The PDK used here is IHP SG13G2 with a modified .lib file: the timing, capacitance and power values were changed, while the .lef, .gds and wire RC files are unchanged. All results below are for the modified .lib, and differ from what the original PDK gives.

### config.mk
export PLATFORM = ihp-sg13g2
export DESIGN_NAME = ptr_list_collector
export DESIGN_NICKNAME = d
export VERILOG_FILES = /design/src/rtl/ptr_list_collector_pkg.sv /design/src/rtl/ptr_list_collector_fifo.sv /design/src/rtl/ptr_list_collector.sv
export SDC_FILE = /design/constraint.sdc
export NUM_CORES = 1
export LEC_CHECK = 0
export BUFFER_PORTS_ARGS = -buffer_cell sg13g2_buf_2
export CAP_MARGIN = 20
export CELL_PAD_IN_SITES_DETAIL_PLACEMENT = 1
export CELL_PAD_IN_SITES_GLOBAL_PLACEMENT = 1
export CORE_MARGIN = 20
export CORE_UTILIZATION = 45
export CTS_CLUSTER_SIZE = 4
export DETAILED_ROUTE_END_ITERATION = 7
export LIB_FILES = /design/modified/sg13g2_stdcell_typ_1p20V_25C.lib
export PLACE_DENSITY_LB_ADDON = 0.05
export SLEW_MARGIN = 0
export SYNTH_ARGS = -nofsm -noshare
export SYNTH_HDL_FRONTEND = slang
export SYNTH_SLANG_ARGS = --single-unit
### constraint.sdc
create_clock -name clk -period 1.35 [get_ports clk]
set_clock_uncertainty 0.1 [all_clocks]
set_input_delay 0.0675 -clock clk [delete_from_list [all_inputs] [get_ports clk]]
set_output_delay 0.0675 -clock clk [all_outputs]
set_load 0.005 [all_outputs]
### src/rtl/ptr_list_collector_pkg.sv
// Shared types for the pointer-list collector: pointer width, element and
// summary records, FSM state encoding and the saturating length increment.
package ptr_list_collector_pkg;

    localparam int n     = 16;
    localparam int Width = $clog2(n);

    typedef logic [Width-1:0] Pointer;
    typedef logic [Width:0]   len_t;

    // One buffered list element with its list-boundary flags.
    typedef struct packed {
        Pointer ptr;
        logic   first;
        logic   last;
    } elem_t;

    // Per-list summary: element count and XOR signature.
    typedef struct packed {
        len_t   len;
        Pointer sig;
    } sum_t;

    // EMPTY: no beat pending. HOLD: one beat waits to learn whether it is a tail.
    typedef enum logic {
        EMPTY = 1'b0,
        HOLD  = 1'b1
    } state_t;

    // Length counter increment that sticks at all-ones.
    function automatic len_t len_sat_inc(input len_t v);
        return (&v) ? v : len_t'(v + 1'b1);
    endfunction

endpackage

### src/rtl/ptr_list_collector_fifo.sv
// Parameterised synchronous FIFO. Output data comes straight from the storage
// registers and reads as zero while empty. A push into a full FIFO is ignored
// unless a pop happens in the same cycle; a pop from an empty FIFO is ignored.
module ptr_fifo #(
    parameter int  Depth = 8,
    parameter type T     = logic [7:0]
) (
    input  logic clk,
    input  logic rst_n,
    input  logic push,
    input  T     push_data,
    input  logic pop,
    output T     pop_data,
    output logic full,
    output logic empty
);

    localparam int             AW       = $clog2(Depth);
    localparam logic [AW:0]    FULL_CNT = (AW + 1)'(Depth);

    T              mem [Depth];
    logic [AW-1:0] wr_ptr;
    logic [AW-1:0] rd_ptr;
    logic [AW:0]   count;
    logic          do_push;
    logic          do_pop;

    assign empty    = (count == '0);
    assign full     = (count == FULL_CNT);
    assign do_pop   = pop & ~empty;
    assign do_push  = push & (~full | do_pop);
    assign pop_data = empty ? T'('0) : mem[rd_ptr];

    // Storage write; entries need no reset because empty masks the output.
    always_ff @(posedge clk) begin
        if (do_push) begin
            mem[wr_ptr] <= push_data;
        end
    end

    // Pointer and occupancy bookkeeping; pointers wrap naturally at Depth.
    always_ff @(posedge clk or negedge rst_n) begin
        if (!rst_n) begin
            wr_ptr <= '0;
            rd_ptr <= '0;
            count  <= '0;
        end else begin
            if (do_push) wr_ptr <= wr_ptr + 1'b1;
            if (do_pop)  rd_ptr <= rd_ptr + 1'b1;
            case ({do_push, do_pop})
                2'b10:   count <= count + 1'b1;
                2'b01:   count <= count - 1'b1;
                default: count <= count;
            endcase
        end
    end

endmodule

### src/rtl/ptr_list_collector.sv
// Splits a non-stallable pointer stream into lists, tags first/last on each
// element, buffers elements and per-list {length, XOR signature} summaries.
// The upstream cannot be stalled, so FIFO overruns raise a sticky overflow.
module ptr_list_collector
    import ptr_list_collector_pkg::*;
#(
    parameter int Depth    = 8,
    parameter int SumDepth = 2
) (
    input  logic             clk,
    input  logic             rst_n,
    input  logic [Width-1:0] in_ptr,
    input  logic             in_ptr_vld,
    input  logic             in_first,
    output logic [Width-1:0] elem_ptr,
    output logic             elem_first,
    output logic             elem_last,
    output logic             elem_vld,
    input  logic             elem_rdy,
    output logic [Width:0]   sum_len,
    output logic [Width-1:0] sum_sig,
    output logic             sum_vld,
    input  logic             sum_rdy,
    output logic             overflow,
    output state_t           fsm_state
);

    // Handshake: an element (summary) transfers on a cycle where both its
    // vld and rdy are high; vld never depends on rdy. The input side has no
    // ready: every in_ptr_vld beat is consumed in the cycle it is presented.

    state_t state;
    Pointer pend_ptr;
    logic   pend_first;
    len_t   acc_len;
    Pointer acc_sig;
    logic   overflow_q;

    logic   pend_is_last;
    logic   elem_push;
    logic   sum_push;
    len_t   len_next;
    Pointer sig_next;
    elem_t  elem_in;
    elem_t  elem_out;
    sum_t   sum_in;
    sum_t   sum_out;
    logic   elem_full;
    logic   elem_empty;
    logic   sum_full;
    logic   sum_empty;

    // The pending beat is a tail when the stream pauses or a new list starts now.
    always_comb begin
        pend_is_last = ~in_ptr_vld | in_first;
        elem_push    = (state == HOLD);
        sum_push     = (state == HOLD) & pend_is_last;
        len_next     = len_sat_inc(acc_len);
        sig_next     = acc_sig ^ pend_ptr;
        elem_in      = '{ptr: pend_ptr, first: pend_first, last: pend_is_last};
        sum_in       = '{len: len_next, sig: sig_next};
    end

    // List FSM with the pending-beat register and per-list accumulators.
    always_ff @(posedge clk or negedge rst_n) begin
        if (!rst_n) begin
            state      <= EMPTY;
            pend_ptr   <= '0;
            pend_first <= 1'b0;
            acc_len    <= '0;
            acc_sig    <= '0;
        end else begin
            case (state)
                EMPTY: begin
                    if (in_ptr_vld) begin
                        pend_ptr   <= in_ptr;
                        pend_first <= 1'b1;
                        state      <= HOLD;
                    end
                end
                HOLD: begin
                    // Accumulators track pushed elements; a close restarts them.
                    if (pend_is_last) begin
                        acc_len <= '0;
                        acc_sig <= '0;
                    end else begin
                        acc_len <= len_next;
                        acc_sig <= sig_next;
                    end
                    if (in_ptr_vld) begin
                        pend_ptr   <= in_ptr;
                        pend_first <= in_first;
                    end else begin
                        state <= EMPTY;
                    end
                end
                default: state <= EMPTY;
            endcase
        end
    end

    // Sticky flag for any element or summary lost to a full FIFO.
    always_ff @(posedge clk or negedge rst_n) begin
        if (!rst_n) begin
            overflow_q <= 1'b0;
        end else if ((elem_push & elem_full & ~elem_rdy) |
                     (sum_push & sum_full & ~sum_rdy)) begin
            overflow_q <= 1'b1;
        end
    end

    ptr_fifo #(
        .Depth (Depth),
        .T     (elem_t)
    ) u_elem_fifo (
        .clk       (clk),
        .rst_n     (rst_n),
        .push      (elem_push),
        .push_data (elem_in),
        .pop       (elem_rdy),
        .pop_data  (elem_out),
        .full      (elem_full),
        .empty     (elem_empty)
    );

    ptr_fifo #(
        .Depth (SumDepth),
        .T     (sum_t)
    ) u_sum_fifo (
        .clk       (clk),
        .rst_n     (rst_n),
        .push      (sum_push),
        .push_data (sum_in),
        .pop       (sum_rdy),
        .pop_data  (sum_out),
        .full      (sum_full),
        .empty     (sum_empty)
    );

    assign elem_ptr   = elem_out.ptr;
    assign elem_first = elem_out.first;
    assign elem_last  = elem_out.last;
    assign elem_vld   = ~elem_empty;
    assign sum_len    = sum_out.len;
    assign sum_sig    = sum_out.sig;
    assign sum_vld    = ~sum_empty;
    assign overflow   = overflow_q;
    assign fsm_state  = state;

endmodule
### ihp-sg13g2_excerpts/config.mk
# From ihp-sg13g2/config.mk (excerpt)
# The design's config.mk overrides what is set with ?=.
export DONT_USE_CELLS += \
sg13g2_lgcp_1 \
sg13g2_sighold \
sg13g2_slgcp_1 \
sg13g2_dfrbp_2
export CORE_MARGIN ?= 17.5
export PLACE_DENSITY ?= 0.65
export MIN_ROUTING_LAYER    ?= Metal2
export MAX_ROUTING_LAYER    ?= Metal5
### ihp-sg13g2_excerpts/tech.lef
# From ihp-sg13g2/lef/sg13g2_tech.lef (excerpt)
LAYER Metal1
  TYPE ROUTING ;
  DIRECTION HORIZONTAL ;
  PITCH 0.42 ;
  WIDTH 0.16 ;
END Metal1
LAYER Metal2
  TYPE ROUTING ;
  DIRECTION VERTICAL ;
  PITCH 0.48 ;
  WIDTH 0.20 ;
END Metal2
LAYER Metal3
  TYPE ROUTING ;
  DIRECTION HORIZONTAL ;
  PITCH 0.42 ;
  WIDTH 0.20 ;
END Metal3
LAYER Metal4
  TYPE ROUTING ;
  DIRECTION VERTICAL ;
  PITCH 0.48 ;
  WIDTH 0.20 ;
END Metal4
LAYER Metal5
  TYPE ROUTING ;
  DIRECTION HORIZONTAL ;
  PITCH 0.42 ;
  WIDTH 0.20 ;
END Metal5
# From ihp-sg13g2/lef/sg13g2_stdcell.lef (excerpt)
SITE CoreSite
  CLASS CORE ;
  SIZE 0.48 BY 3.78 ;
END CoreSite
### ihp-sg13g2_excerpts/setRC.tcl
# From ihp-sg13g2/setRC.tcl (excerpt)
# Resistance in kohm and capacitance in pF, per um of wire. Final timing uses extracted values instead.
set_layer_rc -layer Metal2 -resistance 2.53519E-03 -capacitance 1.69121E-04
set_layer_rc -layer Metal3 -resistance 1.54329E-03 -capacitance 1.82832E-04
set_layer_rc -layer Metal4 -resistance 6.31424E-04 -capacitance 1.66454E-04
set_layer_rc -layer Metal5 -resistance 6.84051E-04 -capacitance 8.57431E-05
set_wire_rc -signal -resistance 2.07259E-03 -capacitance 1.73072E-04
set_wire_rc -clock -resistance 2.48603E-03 -capacitance 1.44812E-04
### ihp-sg13g2_excerpts/modified/cells.lib
/* modified .lib: these are not the original PDK's values */
/* Excerpt of the modified library that the flow read. It holds, for a selection of cell families,
   the type with the most total area after synthesis of the first run. Some cells of the worst setup
   path after layout of the first run are included. Delay tables are given for some arcs of that
   path, cut to the rows and columns near its slews and loads. Where several tables fit an arc's
   edges, the slowest sets its delay; tables that set no delay on this path are left out. The other
   tables are samples, cut to their first index points. Everything else is left out. */
/* /design/modified/sg13g2_stdcell_typ_1p20V_25C.lib (modified) */
library (sg13g2_stdcell_typ_1p20V_25C) {
  delay_model : table_lookup;
  capacitive_load_unit (1,pf);
  leakage_power_unit : "1pW";
  time_unit : "1ns";
  voltage_unit : "1V";
  input_threshold_pct_fall : 50;
  input_threshold_pct_rise : 50;
  nom_voltage : 1.2;
  output_threshold_pct_fall : 50;
  output_threshold_pct_rise : 50;
  slew_lower_threshold_pct_fall : 20;
  slew_lower_threshold_pct_rise : 20;
  slew_upper_threshold_pct_fall : 80;
  slew_upper_threshold_pct_rise : 80;
  power_lut_template (POWER_7x7ds1) {
    variable_1 : input_transition_time;
    variable_2 : total_output_net_capacitance;
  }
  lu_table_template (TIMING_DELAY_7x7ds1) {
    variable_1 : input_net_transition;
    variable_2 : total_output_net_capacitance;
  }
  power_lut_template (passive_POWER_7x1ds1) {
    variable_1 : input_transition_time;
  }
  cell (sg13g2_a21oi_1) {
    area : 9.072;
    cell_leakage_power : 112.187;
    pin (Y) {
      direction : "output";
      function : "!((A1*A2)+B1)";
    }
    pin (A1) {
      direction : "input";
      capacitance : 0.00322489;
    }
    pin (A2) {
      direction : "input";
      capacitance : 0.00326295;
    }
    pin (B1) {
      direction : "input";
      capacitance : 0.00307977;
    }
  }
  cell (sg13g2_a221oi_1) {
    area : 14.5152;
    pin (Y) {
      direction : "output";
      function : "!((A1*A2)+(B1*B2)+C1)";
      timing () {
        related_pin : "A2";
        timing_sense : negative_unate;
        timing_type : combinational;
        when : "(A1 * B1 * !B2 * !C1)";
        cell_rise (TIMING_DELAY_7x7ds1) {
          index_1 ("0.0186, 0.0966, 0.174");
          index_2 ("0.001, 0.0234");
          values ( \
            "0.109131, 0.292817", \
            "0.136977, 0.321819", \
            "0.155894, 0.343364" \
          );
        }
      }
    }
    pin (A1) {
      direction : "input";
      capacitance : 0.00317421;
    }
    pin (A2) {
      direction : "input";
      capacitance : 0.00321264;
    }
    pin (B1) {
      direction : "input";
      capacitance : 0.00312925;
    }
    pin (B2) {
      direction : "input";
      capacitance : 0.00323203;
    }
    pin (C1) {
      direction : "input";
      capacitance : 0.00305581;
    }
  }
  cell (sg13g2_and2_1) {
    area : 9.072;
    cell_leakage_power : 89.4465;
    pin (X) {
      direction : "output";
      function : "(A*B)";
      timing () {
        related_pin : "A";
        timing_sense : positive_unate;
        timing_type : combinational;
        cell_rise (TIMING_DELAY_7x7ds1) {
          index_1 ("0.0186, 0.0966");
          index_2 ("0.001, 0.0234");
          values ( \
            "0.0590048, 0.120223", \
            "0.0876536, 0.149738" \
          );
        }
      }
    }
    pin (A) {
      direction : "input";
      capacitance : 0.00272054;
    }
    pin (B) {
      direction : "input";
      capacitance : 0.00271365;
    }
  }
  cell (sg13g2_buf_1) {
    area : 7.2576;
    pin (X) {
      direction : "output";
      function : "A";
      timing () {
        related_pin : "A";
        timing_sense : positive_unate;
        timing_type : combinational;
        cell_fall (TIMING_DELAY_7x7ds1) {
          index_1 ("0.0186, 0.0966, 0.174");
          index_2 ("0.001, 0.0234");
          values ( \
            "0.0542792, 0.111128", \
            "0.0880457, 0.1464", \
            "0.108584, 0.168368" \
          );
        }
      }
    }
    pin (A) {
      direction : "input";
      capacitance : 0.00205968;
    }
  }
  cell (sg13g2_buf_2) {
    area : 9.072;
    pin (X) {
      direction : "output";
      function : "A";
      timing () {
        related_pin : "A";
        timing_sense : positive_unate;
        timing_type : combinational;
        cell_rise (TIMING_DELAY_7x7ds1) {
          index_1 ("0.0966, 0.174");
          index_2 ("0.001, 0.0468, 0.078");
          values ( \
            "0.0963137, 0.169665, 0.214693", \
            "0.121265, 0.196142, 0.241239" \
          );
        }
      }
    }
    pin (A) {
      direction : "input";
      capacitance : 0.00238353;
    }
  }
  cell (sg13g2_buf_8) {
    area : 23.5872;
    cell_leakage_power : 540.298;
    pin (X) {
      direction : "output";
      function : "A";
      timing () {
        related_pin : "A";
        timing_sense : positive_unate;
        timing_type : combinational;
        cell_fall (TIMING_DELAY_7x7ds1) {
          index_1 ("0.0186, 0.0966");
          index_2 ("0.001, 0.1872, 0.312");
          values ( \
            "0.064932, 0.132442, 0.169231", \
            "0.103204, 0.17196, 0.208811" \
          );
        }
      }
    }
    pin (A) {
      direction : "input";
      capacitance : 0.00779486;
    }
  }
  cell (sg13g2_dfrbpq_1) {
    area : 48.9888;
    cell_leakage_power : 331.835;
    pin (Q) {
      direction : "output";
      function : "IQ";
    }
    pin (CLK) {
      direction : "input";
      capacitance : 0.00274198;
      internal_power () {
        rise_power (passive_POWER_7x1ds1) {
          index_1 ("0.0186, 0.0966");
          values ( \
            "0.00905838, 0.00874161" \
          );
        }
      }
    }
    pin (D) {
      direction : "input";
      capacitance : 0.00140542;
    }
    pin (RESET_B) {
      direction : "input";
      capacitance : 0.00503579;
    }
    ff (IQ,IQN) {
      clear : "RESET_B'";
      clocked_on : "CLK";
      next_state : "D";
    }
  }
  cell (sg13g2_dfrbpq_2) {
    area : 50.8032;
    pin (Q) {
      direction : "output";
      function : "IQ";
      timing () {
        related_pin : "CLK";
        timing_sense : non_unate;
        timing_type : rising_edge;
        cell_fall (TIMING_DELAY_7x7ds1) {
          index_1 ("0.0186, 0.0966, 0.174");
          index_2 ("0.0468, 0.078");
          values ( \
            "0.231461, 0.26687", \
            "0.269341, 0.304789", \
            "0.294904, 0.330356" \
          );
        }
      }
    }
    pin (CLK) {
      direction : "input";
      capacitance : 0.00275127;
    }
    pin (D) {
      direction : "input";
      capacitance : 0.00140905;
    }
    pin (RESET_B) {
      direction : "input";
      capacitance : 0.00507941;
    }
    ff (IQ,IQN) {
      clear : "RESET_B'";
      clocked_on : "CLK";
      next_state : "D";
    }
  }
  cell (sg13g2_inv_1) {
    area : 5.4432;
    cell_leakage_power : 73.0837;
    pin (Y) {
      direction : "output";
      function : "!(A)";
      timing () {
        related_pin : "A";
        timing_sense : negative_unate;
        timing_type : combinational;
        cell_rise (TIMING_DELAY_7x7ds1) {
          index_1 ("0.0186, 0.0966, 0.174");
          index_2 ("0.001, 0.0234, 0.039");
          values ( \
            "0.0246776, 0.101876, 0.153764", \
            "0.0478001, 0.152855, 0.20681", \
            "0.0593512, 0.193236, 0.253484" \
          );
        }
      }
    }
    pin (A) {
      direction : "input";
      capacitance : 0.00209324;
    }
  }
  cell (sg13g2_mux2_1) {
    area : 18.144;
    cell_leakage_power : 197.071;
    pin (X) {
      direction : "output";
      function : "(!S*A0)+(S*A1)";
      timing () {
        related_pin : "A0";
        timing_sense : positive_unate;
        timing_type : combinational;
        cell_rise (TIMING_DELAY_7x7ds1) {
          index_1 ("0.0186, 0.0966, 0.174");
          index_2 ("0.001, 0.0234");
          values ( \
            "0.0824283, 0.156109", \
            "0.119481, 0.193509", \
            "0.144695, 0.219655" \
          );
        }
      }
      internal_power () {
        related_pin : "S";
        rise_power (POWER_7x7ds1) {
          index_1 ("0.0186, 0.0966, 0.174");
          index_2 ("0.001, 0.0234");
          values ( \
            "0.00771525, 0.00803876", \
            "0.00763762, 0.00794472", \
            "0.0076111, 0.00785802" \
          );
        }
      }
    }
    pin (A0) {
      direction : "input";
      capacitance : 0.00289177;
    }
    pin (A1) {
      direction : "input";
      capacitance : 0.00299999;
    }
    pin (S) {
      direction : "input";
      capacitance : 0.00525232;
    }
  }
  cell (sg13g2_nand2b_1) {
    area : 9.072;
    cell_leakage_power : 153.055;
    pin (Y) {
      direction : "output";
      function : "!(!A_N*B)";
      timing () {
        related_pin : "B";
        timing_sense : negative_unate;
        timing_type : combinational;
        cell_rise (TIMING_DELAY_7x7ds1) {
          index_1 ("0.0186, 0.0966, 0.174");
          index_2 ("0.001, 0.0234");
          values ( \
            "0.0258951, 0.0895823", \
            "0.0518158, 0.13249", \
            "0.0655115, 0.166794" \
          );
        }
      }
      internal_power () {
        related_pin : "B";
        rise_power (POWER_7x7ds1) {
          index_1 ("0.0186, 0.0966, 0.174");
          index_2 ("0.001, 0.0234, 0.039");
          values ( \
            "0.00199634, 0.00214595, 0.00212036", \
            "0.00185497, 0.00201707, 0.00204067", \
            "0.00198238, 0.00195811, 0.00199387" \
          );
        }
      }
    }
    pin (A_N) {
      direction : "input";
      capacitance : 0.00235429;
    }
    pin (B) {
      direction : "input";
      capacitance : 0.00317664;
    }
  }
  cell (sg13g2_nor2_1) {
    area : 7.2576;
    cell_leakage_power : 57.2172;
    pin (Y) {
      direction : "output";
      function : "!(A+B)";
      timing () {
        related_pin : "A";
        timing_sense : negative_unate;
        timing_type : combinational;
        cell_rise (TIMING_DELAY_7x7ds1) {
          index_1 ("0.0186, 0.0966, 0.174");
          index_2 ("0.001, 0.0234, 0.039");
          values ( \
            "0.0327194, 0.134875, 0.204903", \
            "0.0511763, 0.159151, 0.229414", \
            "0.061205, 0.180333, 0.251492" \
          );
        }
      }
    }
    pin (A) {
      direction : "input";
      capacitance : 0.00215888;
    }
    pin (B) {
      direction : "input";
      capacitance : 0.00207253;
    }
  }
  cell (sg13g2_o21ai_1) {
    area : 9.072;
    cell_leakage_power : 119.042;
    pin (Y) {
      direction : "output";
      function : "!((A1+A2)*B1)";
      timing () {
        related_pin : "B1";
        timing_sense : negative_unate;
        timing_type : combinational;
        when : "(!A1 * A2)";
        cell_fall (TIMING_DELAY_7x7ds1) {
          index_1 ("0.0186, 0.0966");
          index_2 ("0.001, 0.0234, 0.039");
          values ( \
            "0.0308378, 0.126675, 0.191582", \
            "0.0518319, 0.166554, 0.232437" \
          );
        }
      }
    }
    pin (A1) {
      direction : "input";
      capacitance : 0.00306811;
    }
    pin (A2) {
      direction : "input";
      capacitance : 0.00303995;
    }
    pin (B1) {
      direction : "input";
      capacitance : 0.00292076;
    }
  }
  cell (sg13g2_or2_2) {
    area : 10.8864;
    cell_leakage_power : 144.582;
    pin (X) {
      direction : "output";
      function : "(A+B)";
      timing () {
        related_pin : "A";
        timing_sense : positive_unate;
        timing_type : combinational;
        cell_rise (TIMING_DELAY_7x7ds1) {
          index_1 ("0.0186, 0.0966, 0.174");
          index_2 ("0.001, 0.0468, 0.078");
          values ( \
            "0.0952057, 0.197607, 0.260033", \
            "0.154614, 0.258115, 0.320516", \
            "0.195198, 0.301763, 0.364061" \
          );
        }
      }
    }
    pin (A) {
      direction : "input";
      capacitance : 0.00245609;
    }
    pin (B) {
      direction : "input";
      capacitance : 0.00228363;
    }
  }
  cell (sg13g2_tiehi) {
    area : 7.2576;
    cell_leakage_power : 70.8406;
    pin (L_HI) {
      direction : "output";
      function : "1";
    }
  }
  cell (sg13g2_xnor2_1) {
    area : 14.5152;
    cell_leakage_power : 124.651;
    pin (Y) {
      direction : "output";
      function : "!(A^B)";
      timing () {
        related_pin : "A";
        timing_sense : non_unate;
        timing_type : combinational;
        cell_rise (TIMING_DELAY_7x7ds1) {
          index_1 ("0.0186, 0.0966, 0.174");
          index_2 ("0.001, 0.0234, 0.039");
          values ( \
            "0.0734347, 0.25166, 0.373068", \
            "0.110616, 0.295087, 0.416987", \
            "0.133714, 0.332595, 0.455548" \
          );
        }
      }
    }
    pin (A) {
      direction : "input";
      capacitance : 0.00460987;
    }
    pin (B) {
      direction : "input";
      capacitance : 0.00417241;
    }
  }
}
Results with the modified .lib:
== Yosys cells after proc, flatten, opt, wreduce, memory -nomap -nowiden ==
Memory sizes are Yosys's and may differ from the RTL's.
Index checks and enable logic that the tools add are counted.
Cells by class
  reduce and logical (&&, ||, !) cells: 6
  muxes and demuxes: 16
  bitwise logic cells: 22
  equality and inequality tests: 8
  $add $sub $neg: 9
Operators with widths (number)
  5-bit two-way mux: 2
  1-bit AND: 9
  9-bit two-way mux: 1
  4-bit two-way mux: 2
  1-bit inverter: 8
  4-bit case mux with 2 select lines: 1
  1-bit two-way mux: 7
  3-bit by 1-bit adder with 3-bit output, second input constant: 2
  2-bit == test, second input constant: 3
  6-bit two-way mux: 1
  5-bit by 1-bit adder with 5-bit output, second input constant: 1
  5-bit AND reduction: 1
  4-bit by 1-bit adder with 4-bit output, second input constant: 1
  2-bit by 1-bit == test with 1-bit output, second input constant: 2
  4-bit == test, second input constant: 1
  4-bit logical NOT: 1
  2-bit inequality test, second input constant: 2
  1-bit OR: 4
  2-bit case mux with 2 select lines: 1
  2-bit nonzero test: 2
  4-bit by 1-bit subtractor with 4-bit output, second input constant: 1
  4-bit XOR: 1
  1-bit adder, second input constant: 2
  2-bit by 1-bit adder with 2-bit output, second input constant: 1
  4 further kinds: 4
Word-level totals
  register bits: 30
  memories kept: 2
  bits of input ports: 10
  output and inout bits: 19
  logic and storage cells: 75
  bits in writable memories: 66
Memories
  u_elem_fifo.mem: depth 8, width 6, read ports 1, clocked after Yosys merged registers in 0, write ports 1, line ptr_list_collector_fifo.sv:21  | T mem [Depth];
  u_sum_fifo.mem: depth 2, width 9, read ports 1, clocked after Yosys merged registers in 0, write ports 1, line ptr_list_collector_fifo.sv:21

== Logic depth before layout (Yosys ltp) ==
Gate-level depths: netlist of the first run.
  depth after elaboration: 7
  depth in mapped cells: 6
  depth with buffers taken out: 4

== Cells and area by module ==
From an unflattened synthesis of the first run, not the netlist that was laid out.
Second synthesis, totals
  cell total of the unflattened synthesis: 449
  area total of the unflattened synthesis: 8926.7 µm²
Modules (own cells, without submodules)
  ptr_fifo (u_elem_fifo): area each 5444.9 µm², instances 1, cells each 260, sequential area each 2841.4 µm²
  ptr_fifo (u_sum_fifo): area each 1966.8 µm², instances 1, cells each 97, sequential area each 1077.8 µm²
  ptr_list_collector: area each 1514.9 µm², instances 1, cells each 92, sequential area each 783.8 µm²

== Least setup slack after synthesis of the first run ==
No wires, ideal clock.
  kind: register to register
  from: reg state, in the netlist fsm_state
  to: mem u_elem_fifo.mem[3][2] (netlist bit)
  data required time: 1.126 ns
  path buffers: 2
  library setup time: 0.124 ns
  setup slack: 0.304 ns
  period minus slack after synthesis: 1.046 ns
  cell stages (with the launch flop): 7
  arrival: 0.822 ns
  cell sequence: dfrbpq_1 > buf_8 > nand2_1 > a21oi_2 > and3_1 > buf_8 > mux2_1
Between the ends
  word-level cells in the longest chain between the ends: 3
Ends and longest elaborated chain
  start, declared: line ptr_list_collector.sv:32  | state_t state;
  start signal, assigned: line ptr_list_collector.sv:67  | state <= EMPTY;
  start signal, assigned: line ptr_list_collector.sv:78  | state <= HOLD;
  start signal, assigned: line ptr_list_collector.sv:94  | state <= EMPTY;
  1-bit AND: line ptr_list_collector_fifo.sv:31  | assign do_push = push & (~full | do_pop);
  1-bit two-way mux: line ptr_list_collector_fifo.sv:36  | if (do_push) begin
  1-bit two-way mux (implied by the code): line ptr_list_collector_fifo.sv:37  | mem[wr_ptr] <= push_data;
  end, declared: line ptr_list_collector_fifo.sv:21
Every way passes these cells.

== Worst setup path after layout of the first run ==
  from: reg u_elem_fifo.rd_ptr[1]
  to: out elem_ptr[0]
Between the ends
  word-level cells in the longest chain between the ends: 2
Ends and longest elaborated chain
  start, declared: line ptr_list_collector_fifo.sv:23  | logic [AW-1:0] rd_ptr;
  start signal, assigned: line ptr_list_collector_fifo.sv:49  | if (do_pop) rd_ptr <= rd_ptr + 1'b1;
  memory 8 x 6 bit
  6-bit two-way mux: line ptr_list_collector_fifo.sv:32  | assign pop_data = empty ? T'('0) : mem[rd_ptr];
  end, declared: line ptr_list_collector.sv:15  | output logic [Width-1:0] elem_ptr,
Every way passes these cells.

== Use of the excerpt's cells after synthesis of the first run ==
Instances and area
  dfrbpq_1: number 96, area of all instances 4702.9 µm²
  mux2_1: number 71, area of all instances 1288.2 µm²
  nand2b_1: number 46, area of all instances 417.3 µm²
  o21ai_1: number 31, area of all instances 281.2 µm²
  buf_8: number 7, area of all instances 165.1 µm²
  a21oi_1: number 17, area of all instances 154.2 µm²
  buf_1: number 17, area of all instances 123.4 µm²
  nor2_1: number 16, area of all instances 116.1 µm²
  a221oi_1: number 7, area of all instances 101.6 µm²
  xnor2_1: number 6, area of all instances 87.1 µm²
  buf_2: number 9, area of all instances 81.6 µm²
  inv_1: number 9, area of all instances 49.0 µm²
  and2_1: number 3, area of all instances 27.2 µm²
  or2_2: number 1, area of all instances 10.9 µm²
  tiehi: number 1, area of all instances 7.3 µm²
  types not in the excerpt (19): number 113, area of all instances 1210.1 µm²
  total: number 450, area of all instances 8823.3 µm²

== Slew, load and delay along the final worst setup path of the first run ==
With extracted wires. A load is pins plus wire; the timer also models wire resistance, so a delay can differ from the table's value at that load.
Start of the path
  kind: register to output
  launch clock arrival: 0.2872 ns
Arc by arc
  dfrbpq_2: arc CLK->Q, edge in and out rise->fall, wire delay to the input 0.0000 ns, slew at the input 0.0282 ns, fanout 8, load 0.0536 pF, cell delay 0.2431 ns
  buf_8: arc A->X, edge in and out fall->fall, wire delay to the input 0.0017 ns, slew at the input 0.0921 ns, fanout 8, load 0.0480 pF, cell delay 0.1178 ns
  buf_1: arc A->X, edge in and out fall->fall, wire delay to the input 0.0010 ns, slew at the input 0.0355 ns, fanout 5, load 0.0194 pF, cell delay 0.1083 ns
  nand2b_1: arc B->Y, edge in and out fall->rise, wire delay to the input 0.0001 ns, slew at the input 0.0701 ns, fanout 1, load 0.0036 pF, cell delay 0.0518 ns
  o21ai_1: arc B1->Y, edge in and out rise->fall, wire delay to the input 0.0000 ns, slew at the input 0.0386 ns, fanout 1, load 0.0049 pF, cell delay 0.0536 ns
  a221oi_1: arc A2->Y, edge in and out fall->rise, wire delay to the input 0.0000 ns, slew at the input 0.0496 ns, fanout 1, load 0.0089 pF, cell delay 0.1855 ns
  buf_2: arc A->X, edge in and out rise->rise, wire delay to the input 0.0002 ns, slew at the input 0.1619 ns, fanout 1, load 0.0077 pF, cell delay 0.1283 ns
End of the path
  arrival: 1.1786 ns
  data required time: 1.1825 ns
  setup slack: 0.0039 ns

Results with the modified .lib:
==> metrics.md, run 1 <==
| Metric | Value |
|---|---|
| Status | finished, violations left |
| Violated checks | max-fanout violations |
| Max-fanout violation count | 1 |
| IO buf count | 28 |
| Syn avg cell area | 19.61 sq um |
| FF-to-FF End | u_sum_fifo.mem[1][5] |
| Routability cong. | 0.4838 |
| Clock power share | 28.3% |
| Worst Max-Slew Pin Slew | 0.4726 ns |
| Final Power | 10.89 mW |
| Final Critical Period | 1.346 ns |
| Crit-path cells | buf_8 > buf_1 > nand2b_1 > o21ai_1 > a221oi_1 > buf_2 |
| Hold Path Sink | overflow |
| Most frequent cells in the layout | 94 x dfrbpq_1, 71 x mux2_1, 66 x tiehi |
| Setup crit start kind | flip-flop |
| Post-Layout Cell Count | 585 |
| Commonest non-fill, non-tap cell in the layout | dfrbpq_1 |
| Final worst-path cycle share | 99.71% |
| CTS max path bufs | 2 |
| Metal3 WL | 7004 microns |
| Gr ovfl total | 0 |
| Net load switching power | 2.519 mW |
| Fmax | 742.9 MHz |
| Core Util, Final | 55.19% |
| Leak Pwr | 611.3 nW |
| Final nets | 597 |
| Drt wl/cell | 26.71 microns |
| Row Count | 36 |
| Yosys Warn Count | 1 |
| H-tree depth | 4 |
| HP Start | overflow |
| Worst Reg-to-Reg Cells | 6 |
| DP Cell Count | 546 |
| Endpoints failing hold | 0 |
| Routed Antenna Nets | 0 |
| Tot GR Track Use | 6.753% |
| Detailed-route wire length | 15630 microns |
| Worst path slowest cell | dfrbpq_2 |
| Core ar. | 0.01901 sq mm |
| Max Transition Viols Final | 0 |
| Ys flop type | dfrbpq_1 |
| CP Capture Type | output port |
| Count of final setup violators | 0 |
| Clock sink count | 96 |
| Sequential share of power | 44.3% |
| Antenna Cells | 0 |
| CP peak stage delay | 0.24 ns |
| Share of cells above drive strength 1 | 12.82% |
| Comb power frac | 27.4% |
| Largest net degree at the start of global routing | 17 |
| Root Buffer | buf_8 |
| Clock slew at reported path FFs | 0.03 ns |
| Yosys cell types | 34 |
| DRC marker count from the first detailed-route iteration | 111 |
| Max IR drop VDD | 0.02426 V |
| Post-synthesis sequential area ratio | 53.30% |
| HPWL Detailed | 11690 microns |
| Drt first pass iters | 4 |
| Initial antenna violation count | 0 |
| Die area | 0.03241 sq mm |
| Arr. time, crit path | 1.18 ns |
| Synth Cell Area | 0.008823 sq mm |
| CP Max Fanout | 8 |
| Height of the die | 180.0 microns |
| Max Cap Violations | 0 |
| Reg2reg start | fsm_state |
| First-pass GRT wire length | 24960 microns |
| Vias in the first global route | 3618 |
| Relative max-transition margin | 81.15% |
| Gate count of the mapped netlist | 450 |
| Area Overhead vs Synth | 18.90% |
| # Taps | 0 |
| Skew-Pair Late Insertion Delay | 0.29 ns |
| Unrepaired setup endpoints after global routing | true |
| CP required | 1.18 ns |
| Post-route DRC | 0 |
| Vias per inst | 5.660 |
| Initial core utilization | 46.42% |
| Hold-critical path depth | 1 |
| CTS buffer count | 17 |
| #FFs+latches synth | 96 |
| Metal2 Wirelength | 8508 microns |
| R2r setup slk | 0.12 ns |
| Die X | 180.0 microns |
| Worst min-delay path category | flip-flop to flip-flop |
| Cell Pwr Density | 1038 mW/mm^2 |
| Internal power | 8.367 mW |
| Crit Path Class | flip-flop to output port |
| Metal4 WL post-DR | 115 microns |
| Sw Ratio | 23.14% |
| CTS tree | done |
| Via count | 3311 |
| # IOs | 29 |
| Filler cells | 1206 |
## metal layers
| layer | vias up | track usage (%) | share of wire (%) |
|---|---|---|---|
| Metal4 | 0 | 0 | 0.74 |
| Metal2 | 1477 | 16.67 | 54 |
| Metal3 | 17 | 10.99 | 45 |
| Metal1 | 1817 | - | - |
| Metal5 | - | 0 | 0 |
## final cells by class
type,count,area [sq um],share of cell area [%]
sequential,96,4707,44.86
clock buffer,17,749.3,7.143
multi-input combinational,303,3502,33.38
timing repair buffer,93,997.9,9.512
tie,66,479.0,4.566
inverter,10,56.25,0.5361
## registers in the layout, summed over array words and instances, names as in the netlist, 2 cells and up
name and flops:
acc_len 5, acc_sig 4, pend_ptr 4, u_elem_fifo.count 4, u_elem_fifo.mem 48, u_elem_fifo.rd_ptr 3, u_elem_fifo.wr_ptr 3, u_sum_fifo.count 2
u_sum_fifo.mem 18
## critical path, delay by kind of cell (launching register included)
kind,cells,cell delay (ns)
DFF,1,0.24
and+or+nand+nor,1,0.05
buffers and inverters,3,0.36
AOI/OAI and AO/OA,2,0.24
## per-stage QoR
step	TNS (ns)	setup slack, ns	hold slack, ns	cell area, sq um
2_1_floorplan	0	0.3036	0.00005209	9295
3_3_place_gp	0	0.08293	0.1668	9308
3_5_place_dp	0	0.04984	0.1650	9308
4_1_cts	-0.07715	-0.03046	0.1997	10360
5_1_grt	-0.3950	-0.09588	0.2140	10490
6_report	0	0.003922	0.1971	10490
## synth_stat cells (9+ instances only)
library cell	instances	area, sq um
dfrbpq_1	96	4703
mux2_1	71	1288
nand2b_1	46	417.3
nand2_1	32	232.2
o21ai_1	31	281.2
nand3_1	21	190.5
a21oi_1	17	154.2
buf_1	17	123.4
nor2_1	16	116.1
nor2b_1	11	99.79
nand4_1	10	108.9
buf_2	9	81.65
inv_1	9	48.99
## power by group through the flow
stage / registers (mW) / logic, mW / clock network, mW
after floorplan: 4.65 / 2.22 / 0
after global placement: 4.83 / 2.61 / 0
after detailed placement: 4.86 / 2.66 / 0
after CTS: 4.84 / 2.87 / 3.13
after global routing: 4.94 / 3.30 / 3.23
final: 4.83 / 2.98 / 3.08
## kinds of logic (layout without fill, tap and decap cells)
group / after synthesis / in the layout / share of synthesized area [%]
multiplexers: 71 / 71 / 14.60
XOR/XNOR: 12 / 12 / 1.974
AND/OR/NAND/NOR: 156 / 156 / 15.67
AO/OA/AOI/OAI: 64 / 64 / 7.340
flip-flops: 96 / 96 / 53.30
buffers and inverters: 50 / 120 / 7.033
other: 1 / 66 / 0.08225
## worst max path at each step
stage | startpoint | to | slack, ns | depth (start not counted)
2_1_floorplan | fsm_state | u_elem_fifo.mem[3][2] | 0.30 | 6
3_3_place_gp | u_elem_fifo.count[3] | u_elem_fifo.mem[4][4] | 0.08 | 5
3_5_place_dp | fsm_state | u_sum_fifo.mem[0][8] | 0.05 | 6
4_1_cts | u_elem_fifo.rd_ptr[1] | elem_ptr[0] | -0.03 | 6
5_1_grt | u_elem_fifo.rd_ptr[1] | elem_ptr[1] | -0.1 | 7
6_report | u_elem_fifo.rd_ptr[1] | elem_ptr[0] | 0.004 | 6
## timing repair
item	CTS	global route
endpoints found under the setup margin	6	32
gates resized for setup	18	13
hold buffers	11	0
setup buffers	5	6
cloned	0	0
pin swaps	4	11
hold endpoints to repair	12	0
Note: power is estimated with default switching activity, not from simulation.
==> inputs of run 2 (changes only) <==
Settings changed: GPL_TIMING_DRIVEN from default to 0.
Clock period 1.35 ns to 1.66 ns, I/O delays scaled along.
Results with the modified .lib:
==> metrics.md, run 2 (synthesized netlist as in run 1, its figures left out) <==
| Metric | Value |
|---|---|
| Metal2 Wirelength | 9236 microns (+8.6%) |
| Clock sink count | 96 (unchanged) |
| Vias per inst | 5.843 (+3.2%) |
| Worst path slowest cell | dfrbpq_1 |
| Reg2reg start | fsm_state |
| Most frequent cells in the layout | 94 x dfrbpq_1, 71 x mux2_1, 66 x tiehi |
| Core Util, Final | 56.34% (+1.1 points) |
| IO buf count | 28 (unchanged) |
| Max-fanout violation count | 1 (unchanged) |
| Post-route cell area | 0.01071 sq mm (+2.1%) |
| Final Power | 9.079 mW (-17%) |
| CP peak stage delay | 0.17 ns (-0.07 ns) |
| Drt first pass iters | 4 (unchanged) |
| Vias in the first global route | 3877 (+7.2%) |
| Gr ovfl total | 0 (unchanged) |
| FF-to-FF End | u_sum_fifo.count[1] |
| Final Critical Period | 1.543 ns |
| Largest net degree at the start of global routing | 17 (unchanged) |
| CP Launch Point | u_elem_fifo.rd_ptr[1] |
| CP required | 1.48 ns (+0.30 ns) |
| CTS max path bufs | 2 (unchanged) |
| Clock slew at reported path FFs | 0.03 ns (about the same) |
| Max Cap Violations | 0 (unchanged) |
| First-pass GRT wire length | 27270 microns (+9.3%) |
| Detailed-route wire length | 17140 microns (+9.7%) |
| Commonest non-fill, non-tap cell in the layout | dfrbpq_1 |
| Hold Slack | 0.04544 ns (-0.1517 ns) |
| Root Buffer | buf_8 |
| Max Transition Viols Final | 0 (unchanged) |
| CP top delay family | buffers and inverters |
| Count of final setup violators | 0 (unchanged) |
| Largest registers | u_elem_fifo.mem: 48 flops, u_sum_fifo.mem: 18 flops, acc_len: 5 flops |
| Crit-path cells | buf_2 > buf_1 > buf_1 > nand2b_1 > nand4_1 > nand3_1 > a221oi_1 > buf_2 |
| CP endpoint | elem_ptr[0] |
| Routed Antenna Nets | 0 (unchanged) |
| Violated checks | max-fanout violations |
| Setup crit start kind | flip-flop |
| DRC marker count from the first detailed-route iteration | 123 (+11%) |
| # Taps | 0 (unchanged) |
| Placed Area | 0.009767 sq mm (+4.9%) |
| Arr. time, crit path | 1.36 ns (+0.18 ns) |
| Crit path depth | 8 (+2) |
| Row Count | 36 (unchanged) |
| Setup Fix Bufs, Post-CTS | 0 (-5) |
| Routability cong. | 0.4847 (+0.19%) |
| Share of cells above drive strength 1 | 14.74% (+1.9 points) |
| CP Max Fanout | 8 (unchanged) |
| H-tree depth | 4 (unchanged) |
| Cell Pwr Density | 847.9 mW/mm^2 (-18%) |
| Metal3 WL | 7756 microns (+11%) |
| Critical path buffers and inverters | 4 (+1) |
| Relative max-transition margin | 89.02% (+7.9 points) |
| CP Capture Type | output port |
| Via count | 3488 (+5.3%) |
| Die area | 0.03241 sq mm (unchanged) |
| HPWL Detailed | 13110 microns (+12%) |
| CTS tree | done |
| Post-route DRC | 0 (unchanged) |
| Drt wl/cell | 28.71 microns (+7.5%) |
| Max IR drop VDD | 0.01458 V (-40%) |
| Tot GR Track Use | 7.432% (+0.68 points) |
| Initial core utilization | 46.42% (unchanged) |
| Final worst-path cycle share | 92.96% |
| Leak Pwr | 599.4 nW (-1.9%) |
| Skew-Pair Late Insertion Delay | 0.30 ns (about the same) |
| Area Overhead vs Synth | 21.37% |
| Worst Max-Slew Pin Slew | 0.2752 ns (-0.1974 ns) |
| Endpoints failing hold | 0 (unchanged) |
| Core ar. | 0.01901 sq mm (unchanged) |
| R2r setup slk | 0.27 ns (+0.15 ns) |
| CTS buffer count | 17 (unchanged) |
| Initial antenna violation count | 0 (unchanged) |
| Filler cells | 1177 (-2.4%) |
| Metal4 WL post-DR | 144 microns (+25%) |
| Worst min-delay path category | input port to asynchronous set/reset pin |
| Final nets | 609 (+2.0%) |
| Antenna Cells | 0 (unchanged) |
| Worst Reg-to-Reg Cells | 8 (+2) |
| Largest register FFs | 48 (unchanged) |
| Die X | 180.0 microns (unchanged) |
| Crit Path Class | flip-flop to output port |
| Biggest register | u_elem_fifo.mem |
| # IOs | 29 (unchanged) |
| Fmax | 648.0 MHz |
| Status | finished, violations left |
| Unrepaired setup endpoints after global routing | true |
| Height of the die | 180.0 microns (unchanged) |
-- run 2: how the worst min path moves through the flow --
stage               slack [ns]       start           endpoint  cells after the start
detailed placement         0.1  in_ptr_vld          fsm_state                      1
floorplan                 0.02  in_ptr_vld          fsm_state                      0
global placement          0.09  in_ptr_vld          fsm_state                      1
global route              0.05       rst_n  u_sum_fifo.rd_ptr                      2
CTS                       0.05       rst_n  u_sum_fifo.rd_ptr                      2
finish                    0.05       rst_n  u_sum_fifo.rd_ptr                      2
-- run 2: cell type report --
type / count / area, sq um / area share (%)
tie: 66 / 479.0 / 4.473
clock buffer: 17 / 749.3 / 6.998
inverter: 10 / 56.25 / 0.5252
sequential: 96 / 4707 / 43.95
multi-input combinational: 303 / 3493 / 32.62
timing repair buffer: 65 / 645.9 / 6.032
buffer: 40 / 578.8 / 5.405
-- run 2: power by group --
group,switching [mW],internal [mW]
clock network,0.662,1.86
logic,1.16,1.54
registers,0.311,3.55
-- run 2: layer usage --
metal / track usage, % / share of wire (%)
Metal5: 0 / 0
Metal4: 0 / 0.84
Metal3: 12.01 / 45
Metal2: 18.46 / 54
-- run 2: what timing repair did --
| action | CTS | global route |
|---|---|---|
| gates resized for setup | 8 | 10 |
| hold buffers | 7 | 0 |
| hold endpoints to repair | 10 | 0 |
| pin swaps | 1 | 1 |
| endpoints found under the setup margin | 6 | 10 |
-- run 2: metrics by stage --
| step | std cells | TNS (ns) | worst slack [ns] |
|---|---|---|---|
| floorplan | 515 | 0 | 0.6136 |
| global placement | 543 | 0 | 0.4375 |
| detailed placement | 573 | 0 | 0.1162 |
| CTS | 597 | 0 | 0.009988 |
| global route | 597 | -0.02876 | -0.02876 |
| finish | 597 | 0 | 0.1168 |
-- run 2: worst reg2reg max path, stage by stage, from the launching register on --
cell and delay, ns:
dfrbpq_1 0.20, buf_8 0.09, buf_2 0.09, buf_1 0.18, buf_2 0.17, buf_1 0.21, nand4_1 0.14, o21ai_1 0.07
nor2_1 0.03
==> inputs of run 3 (changes only) <==
Settings changed: CORE_UTILIZATION 45 to 50.
Results with the modified .lib:
==> metrics.md, run 3 (synthesized netlist as in run 1, its figures left out) <==
| Metric | Value |
|---|---|
| Status | finished, violations left |
| Violated checks | max-fanout violations |
| Share of cells above drive strength 1 | 15.49% (+0.75 points) |
| Routability cong. | 0.4871 (+0.50%) |
| Drt wl/cell | 28.79 microns (+0.29%) |
| DRC marker count from the first detailed-route iteration | 127 (+3.3%) |
| Setup Fix Bufs, Post-CTS | 0 (unchanged) |
| # IOs | 29 (unchanged) |
| CP Max Fanout | 8 (unchanged) |
| Count of final setup violators | 0 (unchanged) |
| R2r setup slk | 0.28 ns (about the same) |
| Largest registers | u_elem_fifo.mem: 48 flops, u_sum_fifo.mem: 18 flops, acc_len: 5 flops |
| CP Capture Type | output port |
| Worst Reg-to-Reg Cells | 8 (unchanged) |
| Largest net degree at the start of global routing | 17 (unchanged) |
| Setup crit start kind | flip-flop |
| Endpoints failing hold | 0 (unchanged) |
| CP required | 1.48 ns (about the same) |
| Worst min-delay path category | input port to flip-flop |
| IO buf count | 28 (unchanged) |
| Fmax | 640.3 MHz (-1.2%) |
| Reg2reg start | fsm_state |
| Initial core utilization | 51.82% (+5.4 points) |
| HP Start | elem_rdy |
| Root Buffer | buf_4 |
| Final nets | 606 (-0.49%) |
| DP Cell Count | 572 (-0.17%) |
| Hold Slack | 0.03730 ns (-0.008140 ns) |
| Biggest register | u_elem_fifo.mem |
| Most frequent cells in the layout | 94 x dfrbpq_1, 71 x mux2_1, 66 x tiehi |
| Relative max-transition margin | 88.23% (-0.80 points) |
| Drt first pass iters | 4 (unchanged) |
| CTS buffer count | 17 (unchanged) |
| Leak Pwr | 469.8 nW (-22%) |
| Max Cap Violations | 0 (unchanged) |
| Detailed-route wire length | 17100 microns (-0.21%) |
| Core ar. | 0.01703 sq mm (-10%) |
| Max-fanout violation count | 1 (unchanged) |
| Initial antenna violation count | 0 (unchanged) |
| Skew-Pair Late Insertion Delay | 0.34 ns (+0.04 ns) |
| Die X | 172.8 microns (-4.0%) |
| Clock slew at reported path FFs | 0.04 ns (about the same) |
| Height of the die | 172.8 microns (-4.0%) |
| First-pass GRT wire length | 27040 microns (-0.82%) |
| Crit Path Class | flip-flop to output port |
| Die area | 0.02987 sq mm (-7.8%) |
| Gr ovfl total | 0 (unchanged) |
| Worst Max-Slew Pin Slew | 0.2952 ns (+0.01998 ns) |
| Commonest non-fill, non-tap cell in the layout | dfrbpq_1 |
| Post-Layout Cell Count | 594 (-0.50%) |
| Routed Antenna Nets | 0 (unchanged) |
| Clock sink count | 96 (unchanged) |
| Hold Path Sink | u_elem_fifo.count[1] |
| Vias per inst | 5.955 (+1.9%) |
| Area Overhead vs Synth | 17.54% |
| HPWL Detailed | 13010 microns (-0.74%) |
| Row Count | 34 (-5.6%) |
| Tot GR Track Use | 7.949% (+0.52 points) |
| Max IR drop VDD | 0.006103 V (-58%) |
| Final worst-path cycle share | 94.09% (+1.1 points) |
| Arr. time, crit path | 1.38 ns (+0.02 ns) |
| CTS tree | done |
| H-tree depth | 4 (unchanged) |
| Final Critical Period | 1.562 ns (+0.01866 ns) |
| Post-route DRC | 0 (unchanged) |
| # Taps | 0 (unchanged) |
| Filler cells | 1045 (-11%) |
| FF-to-FF End | u_sum_fifo.count[1] |
| Max Transition Viols Final | 0 (unchanged) |
| Largest register FFs | 48 (unchanged) |
| CTS max path bufs | 2 (unchanged) |
| Hold-critical path depth | 5 |
| Via count | 3537 (+1.4%) |
| Vias in the first global route | 3902 (+0.64%) |
| Antenna Cells | 0 (unchanged) |
| Cell Pwr Density | 784.5 mW/mm^2 (-7.5%) |
[run 3: cell count changes in the layout (fill, tap and decap cells not counted), sizes merged]
cell and change:
buf -3
[run 3: stage by stage]
step | utilization, % | worst slack (ns) | instance area [sq um] | total power [mW] | setup TNS, ns
6_report | 60.91 | 0.09817 | 10370 | 8.136 | 0
5_1_grt | 60.91 | -0.01254 | 10370 | 8.576 | -0.01254
4_1_cts | 60.62 | 0.01180 | 10320 | 8.099 | 0
3_5_place_dp | 57.32 | 0.1168 | 9760 | 6.507 | 0
3_3_place_gp | 56.08 | 0.4666 | 9549 | 6.295 | 0
2_1_floorplan | - | 0.6136 | 9295 | 5.585 | 0
[run 3: worst max-delay path by stage]
stage                           from                    end  slack [ns]  depth (start not counted)
6_report       u_elem_fifo.rd_ptr[1]            elem_ptr[1]         0.1                          8
5_1_grt        u_elem_fifo.rd_ptr[1]            elem_ptr[1]       -0.01                          8
4_1_cts            u_sum_fifo.rd_ptr             sum_sig[0]        0.01                          7
3_5_place_dp   u_elem_fifo.rd_ptr[1]            elem_ptr[1]        0.12                          8
3_3_place_gp   u_elem_fifo.rd_ptr[1]            elem_ptr[1]        0.47                          7
2_1_floorplan              fsm_state  u_elem_fifo.mem[3][2]        0.61                          6
[run 3: power breakdown]
group | internal, mW | switching, mW
Sequential | 3.55 | 0.315
Combinational | 1.59 | 1.20
Clock | 0.937 | 0.543
Total | 6.08 | 2.06
[run 3: timing repair]
action,4_1_cts,5_1_grt
pin swaps,2,4
hold buffers,7,0
setup endpoints to repair,6,13
gates resized for setup,14,13
endpoints found under the hold margin,10,0
[run 3: critical path: stages, from the launching register on]
cell	delay, ns
dfrbpq_1	0.18
buf_2	0.09
buf_1	0.15
buf_8	0.13
nand2_1	0.05
nand3_1	0.05
nand3_1	0.14
a221oi_1	0.14
buf_2	0.12
[run 3: layout make-up]
class	count	area (sq um)	share of cell area [%]
flip-flops and latches	96	4707	45.38
multi-input cells	303	3502	33.76
repair buffers	64	673.1	6.491
plain buffers	38	562.5	5.423
tie cells	66	479.0	4.619
clock buffers	17	391.9	3.779
inverters	10	56.25	0.5423
[run 3: layer usage]
metal	vias to the layer above	track usage [%]	routed length, microns
Metal1	1831	-	-
Metal2	1672	19.67	9176
Metal3	34	12.90	7743
Metal4	0	0	181
Metal5	-	0	0
